## config.mk

```make
export PLATFORM = asap7
export DESIGN_NAME = uart_tx_arbiter
export DESIGN_NICKNAME = d
export VERILOG_FILES = /design/src/rtl/uart_tx_arbiter_pkg.sv /design/src/rtl/uart_tx_arbiter_rr_pick.sv /design/src/rtl/uart_tx_arbiter.sv
export SDC_FILE = /design/constraint.sdc
export NUM_CORES = 1
export LEC_CHECK = 0
export ABC_AREA = 0
export BUFFER_PORTS_ARGS = -buffer_cell BUFx2_ASAP7_75t_R
export CAP_MARGIN = 20
export CELL_PAD_IN_SITES_DETAIL_PLACEMENT = 2
export CELL_PAD_IN_SITES_GLOBAL_PLACEMENT = 2
export CORE_ASPECT_RATIO = 1.75
export CORE_MARGIN = 1
export CORE_UTILIZATION = 35
export CORNER = WC
export DETAILED_ROUTE_END_ITERATION = 7
export GPL_TIMING_DRIVEN = 1
export MAX_ROUTING_LAYER = M5
export PLACE_DENSITY_LB_ADDON = 0.25
export SKIP_CTS_REPAIR_TIMING = 1
export SLEW_MARGIN = 25
export SYNTH_ARGS = -nofsm -noshare
export SYNTH_HDL_FRONTEND = slang
export SYNTH_SLANG_ARGS = --single-unit
```

## constraint.sdc

```tcl
# times in ps, capacitances in fF
create_clock -name sysclk -period 680 [get_ports sysclk]
set_input_delay 34 -clock sysclk [delete_from_list [all_inputs] [get_ports sysclk]]
set_output_delay 34 -clock sysclk [all_outputs]
set_load 0.5 [all_outputs]
```

## src/rtl/uart_tx_arbiter_pkg.sv

```systemverilog
// Shared definitions for the UART transmit arbiter and its picker.
// State encoding and byte width are common to every file of the block.
package uart_tx_arbiter_pkg;

    localparam int BYTE_W = 8;

    typedef enum logic [1:0] {
        ST_IDLE = 2'd0,
        ST_SEND = 2'd1,
        ST_GAP  = 2'd2
    } arb_state_t;

endpackage

```

## src/rtl/uart_tx_arbiter_rr_pick.sv

```systemverilog
// Combinational one-hot picker: first set request at or above the pointer,
// wrapping around; with round-robin disabled the pointer is treated as 0.
module uart_tx_arbiter_rr_pick #(
    parameter int NUM_REQ = 4,
    parameter int IDX_W   = (NUM_REQ > 1) ? $clog2(NUM_REQ) : 1
) (
    input  logic [NUM_REQ-1:0] i_req,
    input  logic [IDX_W-1:0]   i_ptr,
    input  logic               i_rr_mode,
    output logic               o_valid,
    output logic [IDX_W-1:0]   o_idx,
    output logic [NUM_REQ-1:0] o_onehot
);

    logic [IDX_W-1:0] w_base;
    logic [IDX_W:0]   w_sum;
    logic [IDX_W-1:0] w_cand;
    logic             w_found;

    assign w_base  = i_rr_mode ? i_ptr : '0;
    assign o_valid = |i_req;

    always_comb begin
        // NOTE: every variable gets a default before the loop so no path can infer a latch.
        o_idx    = '0;
        o_onehot = '0;
        w_found  = 1'b0;
        w_sum    = '0;
        w_cand   = '0;
        for (int k = 0; k < NUM_REQ; k++) begin
            w_sum = {1'b0, w_base} + (IDX_W+1)'(k);
            if (w_sum >= (IDX_W+1)'(NUM_REQ)) begin
                w_sum = w_sum - (IDX_W+1)'(NUM_REQ);
            end
            w_cand = w_sum[IDX_W-1:0];
            if (!w_found && i_req[w_cand]) begin
                w_found          = 1'b1;
                o_idx            = w_cand;
                o_onehot[w_cand] = 1'b1;
            end
        end
    end

endmodule

```

## src/rtl/uart_tx_arbiter.sv

```systemverilog
// Shares one UART TX controller among NUM_REQ byte sources: grant, latch the
// byte, hold the controller enable until frame-done, then ack the winner.
module uart_tx_arbiter
    import uart_tx_arbiter_pkg::*;
#(
    parameter int NUM_REQ = 4,
    parameter int RR_MODE = 1
) (
    input  logic                      sysclk,
    input  logic                      rst_n,
    input  logic [NUM_REQ-1:0]        req,
    input  logic [NUM_REQ*BYTE_W-1:0] req_data,
    output logic [NUM_REQ-1:0]        ack,
    output logic [NUM_REQ-1:0]        grant,
    output logic                      busy,
    output logic                      tx_en_sig,
    output logic [BYTE_W-1:0]         tx_data,
    input  logic                      tx_done_sig
);

    localparam int IDX_W = (NUM_REQ > 1) ? $clog2(NUM_REQ) : 1;

    arb_state_t         r_state;
    logic [NUM_REQ-1:0] r_ack;
    logic [NUM_REQ-1:0] r_grant;
    logic               r_busy;
    logic               r_tx_en;
    logic [BYTE_W-1:0]  r_tx_data;
    logic [IDX_W-1:0]   r_rr_ptr;
    logic [IDX_W-1:0]   r_winner;

    logic               w_pick_valid;
    logic [IDX_W-1:0]   w_pick_idx;
    logic [NUM_REQ-1:0] w_pick_oh;
    logic [BYTE_W-1:0]  w_pick_byte;
    logic [IDX_W-1:0]   w_next_ptr;

    uart_tx_arbiter_rr_pick #(
        .NUM_REQ (NUM_REQ),
        .IDX_W   (IDX_W)
    ) u_rr_pick (
        .i_req     (req),
        .i_ptr     (r_rr_ptr),
        .i_rr_mode (RR_MODE != 0),
        .o_valid   (w_pick_valid),
        .o_idx     (w_pick_idx),
        .o_onehot  (w_pick_oh)
    );

    // One-hot mux of the winning requester's byte.
    always_comb begin
        w_pick_byte = '0;
        for (int k = 0; k < NUM_REQ; k++) begin
            if (w_pick_oh[k]) begin
                w_pick_byte = req_data[k*BYTE_W +: BYTE_W];
            end
        end
    end

    assign w_next_ptr = (r_winner == IDX_W'(NUM_REQ-1)) ? '0 : r_winner + 1'b1;

    always_ff @(posedge sysclk or negedge rst_n) begin
        // NOTE: all state here is updated with non-blocking assignments so every register samples pre-edge values.
        if (!rst_n) begin
            r_state   <= ST_IDLE;
            r_ack     <= '0;
            r_grant   <= '0;
            r_busy    <= 1'b0;
            r_tx_en   <= 1'b0;
            r_tx_data <= '0;
            r_rr_ptr  <= '0;
            r_winner  <= '0;
        end else begin
            case (r_state)
                ST_IDLE: begin
                    if (w_pick_valid) begin
                        r_grant   <= w_pick_oh;
                        r_winner  <= w_pick_idx;
                        r_tx_data <= w_pick_byte;
                        r_tx_en   <= 1'b1;
                        r_busy    <= 1'b1;
                        r_state   <= ST_SEND;
                    end
                end
                // Enable drops on the edge after done so the controller parks at start.
                ST_SEND: begin
                    if (tx_done_sig) begin
                        r_tx_en  <= 1'b0;
                        r_ack    <= r_grant;
                        r_grant  <= '0;
                        r_rr_ptr <= w_next_ptr;
                        r_state  <= ST_GAP;
                    end
                end
                ST_GAP: begin
                    r_ack   <= '0;
                    r_busy  <= 1'b0;
                    r_state <= ST_IDLE;
                end
                default: begin
                    r_state <= ST_IDLE;
                end
            endcase
        end
    end

    assign ack       = r_ack;
    assign grant     = r_grant;
    assign busy      = r_busy;
    assign tx_en_sig = r_tx_en;
    assign tx_data   = r_tx_data;

endmodule

```

==> out/results.ini, run 1 <==
[outcome]
status=finished with violations
failed_checks=negative hold slack

[clock_network]
clk_pin_slew_ps=67
cts_root_buf=BUFx2
insertion_delay_ps=73
clock-sinks=24
tritoncts=done
htree_levels=1
cts_buffers=3
clockBufferDepth=2

[power]
p_sw_frac=0.368
p_total_mw=0.193
leakage_nw=243
pwr-share-clk=0.090
pwr-share-seq=0.373
p_sw_mw=0.0709
combPwrFrac=0.537
power_density_nw_per_um2=6830
p_int_mw=0.121
irDropWorstVdd_mv=2.70

[timing]
hold_viol=2
slew_headroom=0.409
setup_viol=0
period_share=0.622
fin_skew_ps=8.18
worst_slack_ps=257
rsz0062_at_grt=no
holdWs_ps=-0.0772
worst_pin_slew_ps=189
fin_tns_setup_ps=0
clock.fmax_mhz=2370
drv_slew=0
fin_crit_ps=423

[synthesis]
synthXorXnorAreaFrac=0.00752
synth_comb_area_leader=compound AO/OA/AOI/OAI gates
synth_compound_area_frac=0.349
synth-seq-cells=24
synth_warnings=1
synth.distinct_cells=32
synth_ff_type=DFFASRHQNx1
postSynthAreaPerCell_um2=0.145
synthCells=147
ys_async_sr_fraction=1.00
netlist_area_um2=21.3
synthSimpleGateAreaFrac=0.111
synth_adder_area_share=0
yosysSeqAreaShare=0.427

[final_layout]
final_area_um2=28.2
diodes=0
synthToLayoutAreaGrowth_pct=32.2
drive_above_1_share=0.478
fin_util=0.484
finalNetCount=264
instances_no_fill=298
fill_cells=423

[global_routing]
grt_pass1_wl_um=935
grt_max_degree=25
grt_util_all_layers=0.102
overflow=0
grt_pass1_vias=1887

[route]
drt_iter0_markers=25
vias=1739
ant_nets=0
drtPass1Iterations=2
wl_um=606
via_per_inst=5.84
drc=0
avgRoutedWirePerCell_um=2.03

[setup_path]
crit_start=r_state[1]$_DFFE_PN0P_
reg2reg_slack_ps=257
cp_data_required_time_ps=730
slowest_delay_ps=159
slowest_stage=DFFASRHQNx1
criticalPathCategory=reg2reg
r2r_start=r_state[1]$_DFFE_PN0P_
cp-start-kind=flip-flop
crit_fanout=9
worstSetupEndpointType=flip-flop
path_cells=NAND2x1 > OR2x2 > INVx2 > OR3x1 > INVx1 > AO21x1
cp.arrival_ps=473

[flow_run]
maxCapViolations=0

[place]
pre_cts_ws_ps=264
dpl.hpwl_um=494
gp_congestion=0.553
place_area_um2=27.7
portBuffers=56
dp_cells=292

[floorplan]
io_pins=57
rows=37
fp.dieH_um=12.3
dieArea_um2=97.4
die_x_um=7.90
core_area_um2=58.3
start_util=0.366

[hold_path]
hold_path_class=in2async

-- critical path, delay by kind of cell (launching register included) --
family,cells,cell delay (ps)
buffers and inverters,2,38
flip-flops,1,159
AO/OA/AOI/OAI,1,23
AND/OR/NAND/NOR,3,180
-- power by group through the flow --
| stage | combinational, mW | clock [mW] | sequential [mW] |
|---|---|---|---|
| final | 0.103 | 0.0174 | 0.0717 |
| after global routing | 0.110 | 0.0183 | 0.0732 |
| after CTS | 0.105 | 0.0176 | 0.0721 |
| after detailed placement | 0.104 | 0 | 0.0732 |
| after global placement | 0.101 | 0 | 0.0725 |
| after floorplan | 0.0851 | 0 | 0.0671 |
-- path summary, 6_finish.rpt --
| kind | depth (start not counted) | end |
|---|---|---|
| max | 6 | grant[2]$_DFFE_PN0P_ |
| min | 2 | tx_data[5]$_DFFE_PN0P_ |
| max reg2reg | 6 | grant[2]$_DFFE_PN0P_ |
| min reg2reg | 1 | ack[3]$_DFFE_PN0P_ |
| max in group asynchronous | 2 | ack[2]$_DFFE_PN0P_ |
| min in group sysclk | 3 | tx_data[4]$_DFFE_PN0P_ |
-- per-layer routing --
| layer | wire (um) | up-vias | track usage |
|---|---|---|---|
| M1 | - | 656 | - |
| M2 | 180 | 933 | 0.136 |
| M3 | 328 | 108 | 0.182 |
| M4 | 38 | 42 | 0.0181 |
| M5 | 58 | 0 | 0.0416 |
| M6 | 0 | 0 | - |
| M7 | 0 | - | - |
-- state kept, by name, indices dropped and copies added, names as in the netlist --
register	cells
r_state	2
tx_data	8
r_rr_ptr	2
r_winner	2
busy	1
grant	4
tx_en_sig	1
ack	4
-- area by class of cell --
cell class / instances / area (um2) / share of cell area
clock buffer: 4 / 0.394 / 0.0140
sequential: 24 / 9.10 / 0.323
tie: 24 / 1.05 / 0.0372
multi-input combinational: 86 / 9.96 / 0.353
inverter: 28 / 1.31 / 0.0465
timing repair buffer: 58 / 4.23 / 0.150
tap: 74 / 2.16 / 0.0765
-- cells in the mapped netlist (2+ instances only) --
library cell | instances | area [um2]
AND2x2 | 4 | 0.350
OA21x2 | 10 | 1.02
OR2x2 | 2 | 0.175
AND3x1 | 2 | 0.175
AO222x2 | 8 | 1.40
NOR2x1 | 2 | 0.175
OR4x2 | 2 | 0.233
AO32x1 | 3 | 0.350
NAND2x1 | 3 | 0.262
INVx1 | 25 | 1.09
DFFASRHQNx1 | 24 | 9.10
AO21x1 | 20 | 1.75
OAI22x1 | 4 | 0.583
OR3x1 | 5 | 0.437
BUFx2 | 2 | 0.146
AOI21x1 | 3 | 0.350
OA22x2 | 11 | 1.60
BUFx3 | 3 | 0.262
-- layout by cell type (no fill, tap or decap), drive strengths merged --
master / instances
BUF: 62
INV: 28
DFFASRHQN: 24
TIEHI: 24
AO21: 20
OA22: 11
OA21: 10
AO222: 8
OR3: 5
OAI22: 4
AND2: 4
NAND2: 3
AO32: 3
AOI21: 3
NOR2: 3
OR4: 2
OR2: 2
AND3: 2
NAND3: 1
OAI21: 1
AND5: 1
AO22: 1
OA211: 1
XOR2: 1
-- cells by family (layout without fill, tap and decap cells) --
logic type | after synthesis | count (layout)
AO/OA/AOI/OAI | 62 | 62
buffers and inverters | 36 | 90
flip-flops | 24 | 24
AND/OR/NAND/NOR | 23 | 23
other | 1 | 24
XOR/XNOR | 1 | 1
Note: power is estimated with default switching activity, not from simulation.
==> run 2, diff against run 1 <==
CORE_UTILIZATION = 29   (was 35)
clock period = 346 ps   (was 680 ps; I/O delays follow)
==> out/results.ini, run 2 (synthesized netlist as in run 1, its figures left out) <==
[global_routing]
grt_max_degree=25
grt_util_all_layers=0.0876
overflow=0
grt_pass1_wl_um=937
grt_pass1_vias=1951

[setup_path]
criticalPathCategory=reg2reg
worstSetupEndpointType=flip-flop
crit_fanout=5
crit_family=compound AO/OA/AOI/OAI gates
cp.arrival_ps=442
slowest_delay_ps=125
cp-start-kind=flip-flop
slowest_stage=DFFASRHQNx1
critPathBufInv=1
path_cells=BUFx3 > OA21x2 > OA21x2 > AO222x2 > OA22x2
cp_common_cell=OA21x2
cp_data_required_time_ps=420
reg2reg_slack_ps=-22

[final_layout]
diodes=0
drive_above_1_share=0.528
finalNetCount=289
fill_cells=485
largest_register_ffs=8
final_cell_mix=BUFx2, INVx1, DFFASRHQNx1, TIEHIx1, AO21x1
final_common_cell=BUFx2
final_area_um2=30.5
instances_no_fill=330
synthToLayoutAreaGrowth_pct=43.1

[floorplan]
die_x_um=8.48
dieArea_um2=113
fp.dieH_um=13.3
rows=41
io_pins=57
core_area_um2=71.1
start_util=0.300

[clock_network]
tritoncts=done
insertion_delay_ps=77
cts_root_buf=BUFx4
clockBufferDepth=2
clock-sinks=24
clk_pin_slew_ps=38
cts_buffers=3
htree_levels=1

[flow_run]
maxCapViolations=0

[route]
ant_nets=0
wl_m2_um=208
avgRoutedWirePerCell_um=1.90
drtPass1Iterations=2
drc=0
drt_iter0_markers=43
wl_m3_um=342
vias=1876
wl_um=628
wl_m4_um=33
via_per_inst=5.68

[outcome]
failed_checks=negative setup slack
status=finished with violations

[timing]
setup_viol=8
hold_viol=0
fin_tns_setup_ps=-153
worst_pin_slew_ps=170
period_share=1.06
worst_slack_ps=-21.8
drv_slew=0
slew_headroom=0.469
clock.fmax_mhz=2720
fin_skew_ps=3.79
rsz0062_at_grt=yes
fin_crit_ps=368

[place]
place_area_um2=29.4
portBuffers=56
dp_cells=319
gp_congestion=0.521
dpl.hpwl_um=493

[power]
leakage_nw=278
irDropWorstVdd_mv=2.30
p_total_mw=0.405
power_density_nw_per_um2=13300

[hold_path]
hold_path_class=in2reg

run 2: cell count changes in the layout (fill, tap and decap cells not counted), sizes merged:
cell   delta
BUF      +21
AO32      +1
OA21      +1
OA211     +1
run 2: report_power, final:
part           internal, mW  switching (mW)
Combinational         0.136           0.104
Sequential            0.111          0.0222
Clock                0.0124          0.0190
run 2: final cells by class:
cell class                 count  area [um2]  share of cell area
timing repair buffer          80        6.05               0.198
multi-input combinational     89        10.3               0.338
inverter                      28        1.31              0.0430
tie                           24        1.05              0.0344
tap                           82        2.39              0.0784
sequential                    24        9.10               0.298
clock buffer                   3       0.306              0.0100
run 2: per-layer routing:
metal / vias up / share of wire / GRT usage
M1: 714 / - / -
M2: 1022 / 0.33 / 0.121
M3: 94 / 0.54 / 0.155
M4: 46 / 0.053 / 0.0152
M5: 0 / 0.068 / 0.0311
M6: 0 / 0 / -
M7: - / 0 / -
run 2: worst paths after layout:
check | start | endpoint | depth (start not counted)
setup / recovery | r_rr_ptr[1]$_DFFE_PN0P_ | tx_data[6]$_DFFE_PN0P_ | 5
hold / removal | req_data[20] | tx_data[4]$_DFFE_PN0P_ | 3
setup reg to reg | r_rr_ptr[1]$_DFFE_PN0P_ | tx_data[6]$_DFFE_PN0P_ | 5
hold reg to reg | ack[3]$_DFFE_PN0P_ | ack[3]$_DFFE_PN0P_ | 1
max in group asynchronous | rst_n | tx_data[2]$_DFFE_PN0P_ | 3
min in group asynchronous | rst_n | busy$_DFFE_PN0P_ | 3
run 2: worst min-delay path: stages:
cell and delay, ps:
BUFx2 23, AO21x1 29, OA22x2 36
run 2: stage by stage:
stage	utilization	setup slack, ps	hold slack (ps)
final	0.429	-21.8	1.90
after global routing	0.429	-27.7	0.264
after CTS	0.418	-30.8	-37.3
after detailed placement	0.414	-27.1	55.1
after global placement	0.414	-23.5	56.4
after floorplan	-	-33.0	-10.9
==> run 3, diff against run 2 <==
CORE_UTILIZATION = 35   (was 29)
clock period = 450 ps   (was 346 ps; I/O delays follow)
==> out/results.ini, run 3 (synthesized netlist as in run 1, its figures left out) <==
[timing]
fin_tns_setup_ps=0
slew_headroom=0.475
worst_pin_slew_ps=168
worst_slack_ps=30.1
holdWs_ps=2.84
setup_viol=0
clock.fmax_mhz=2380
hold_viol=0
period_share=0.933
drv_slew=0
rsz0062_at_grt=no
fin_skew_ps=9.09
fin_crit_ps=420

[final_layout]
register_area_um2=9.10
fin_util=0.499
instances_no_fill=310
fill_cells=425
multi_input_area_um2=9.96
diodes=0
final_cell_mix=BUFx2, INVx1, DFFASRHQNx1, TIEHIx1, AO21x1
final_common_cell=BUFx2
finalNetCount=276
final_area_um2=29.1
drive_above_1_share=0.504
largest_register_ffs=8
synthToLayoutAreaGrowth_pct=36.3

[clock_network]
clock-sinks=24
insertion_delay_ps=75
clk_pin_slew_ps=70
clockBufferDepth=2
htree_levels=1
cts_buffers=3
tritoncts=done
cts_root_buf=BUFx2

[hold_path]
hold_path_class=in2reg

[global_routing]
grt_max_degree=25
grt_pass1_vias=1924
overflow=0
grt_pass1_wl_um=958
grt_util_all_layers=0.105

[flow_run]
maxCapViolations=0

[place]
gp_congestion=0.581
pre_cts_ws_ps=36.3
portBuffers=56
dp_cells=295
dpl.hpwl_um=498
place_area_um2=27.9

[setup_path]
cp_data_required_time_ps=529
cp-start-kind=flip-flop
crit_family=compound AO/OA/AOI/OAI gates
worstSetupEndpointType=flip-flop
critPathBufInv=1
slowest_delay_ps=138
slowest_stage=DFFASRHQNx1
crit_fanout=9
criticalPathCategory=reg2reg
cp.arrival_ps=499
path_cells=INVx3 > AO22x2 > AO32x1 > AO222x2 > OA22x2

[power]
p_total_mw=0.295
p_int_mw=0.186
power_density_nw_per_um2=10100
leakage_nw=254
irDropWorstVdd_mv=3.79
p_sw_frac=0.370
pwr-share-seq=0.359
pwr-share-clk=0.091
combPwrFrac=0.550
p_sw_mw=0.109

[floorplan]
dieArea_um2=97.4
rows=37
die_x_um=7.90
start_util=0.366
core_area_um2=58.3
io_pins=57
fp.dieH_um=12.3

[outcome]
status=complete, no violations

[route]
drc=0
drt_iter0_markers=55
wl_um=629
via_per_inst=5.87
drtPass1Iterations=3
avgRoutedWirePerCell_um=2.03
vias=1821
ant_nets=0

-- run 3: cell count changes in the layout (fill, tap and decap cells not counted), sizes merged --
cell | before | now
BUF | 83 | 74
AO32 | 4 | 3
OA21 | 11 | 10
OA211 | 2 | 1
-- run 3: final timing paths --
path / start / to / slack, ps / cells past startpoint
setup / recovery: r_rr_ptr[1]$_DFFE_PN0P_ / tx_data[6]$_DFFE_PN0P_ / 30 / 5
hold / removal: req_data[22] / tx_data[6]$_DFFE_PN0P_ / 3 / 3
setup reg to reg: r_rr_ptr[1]$_DFFE_PN0P_ / tx_data[6]$_DFFE_PN0P_ / 30 / 5
hold reg to reg: ack[2]$_DFFE_PN0P_ / ack[2]$_DFFE_PN0P_ / 88 / 1
max in group asynchronous: rst_n / r_state[1]$_DFFE_PN0P_ / 396 / 3
min in group asynchronous: rst_n / grant[2]$_DFFE_PN0P_ / 10 / 3
-- run 3: power by group through the flow --
stage / Clock, mW / Sequential, mW / Combinational (mW)
after floorplan: 0 / 0.101 / 0.129
after global placement: 0 / 0.106 / 0.158
after detailed placement: 0 / 0.108 / 0.162
after CTS: 0.0270 / 0.106 / 0.162
after global routing: 0.0281 / 0.108 / 0.172
final: 0.0268 / 0.106 / 0.162
-- run 3: layer usage --
layer | track usage | part of all wire | wire (um)
M7 | - | 0 | 0
M6 | - | 0 | 0
M3 | 0.176 | 0.54 | 342
M4 | 0.0150 | 0.059 | 37
M2 | 0.143 | 0.30 | 188
M5 | 0.0557 | 0.097 | 61
-- run 3: worst min-delay path: stages --
cell    delay, ps
BUFx2          24
AO21x1         31
OA22x2         38
-- run 3: final cells by class --
| type | instances | share of cell area |
|---|---|---|
| multi-input cells | 86 | 0.343 |
| flip-flops and latches | 24 | 0.313 |
| tie cells | 24 | 0.0361 |
| inverters | 28 | 0.0451 |
| repair buffers | 70 | 0.176 |
| well taps | 74 | 0.0742 |
| clock buffers | 4 | 0.0135 |
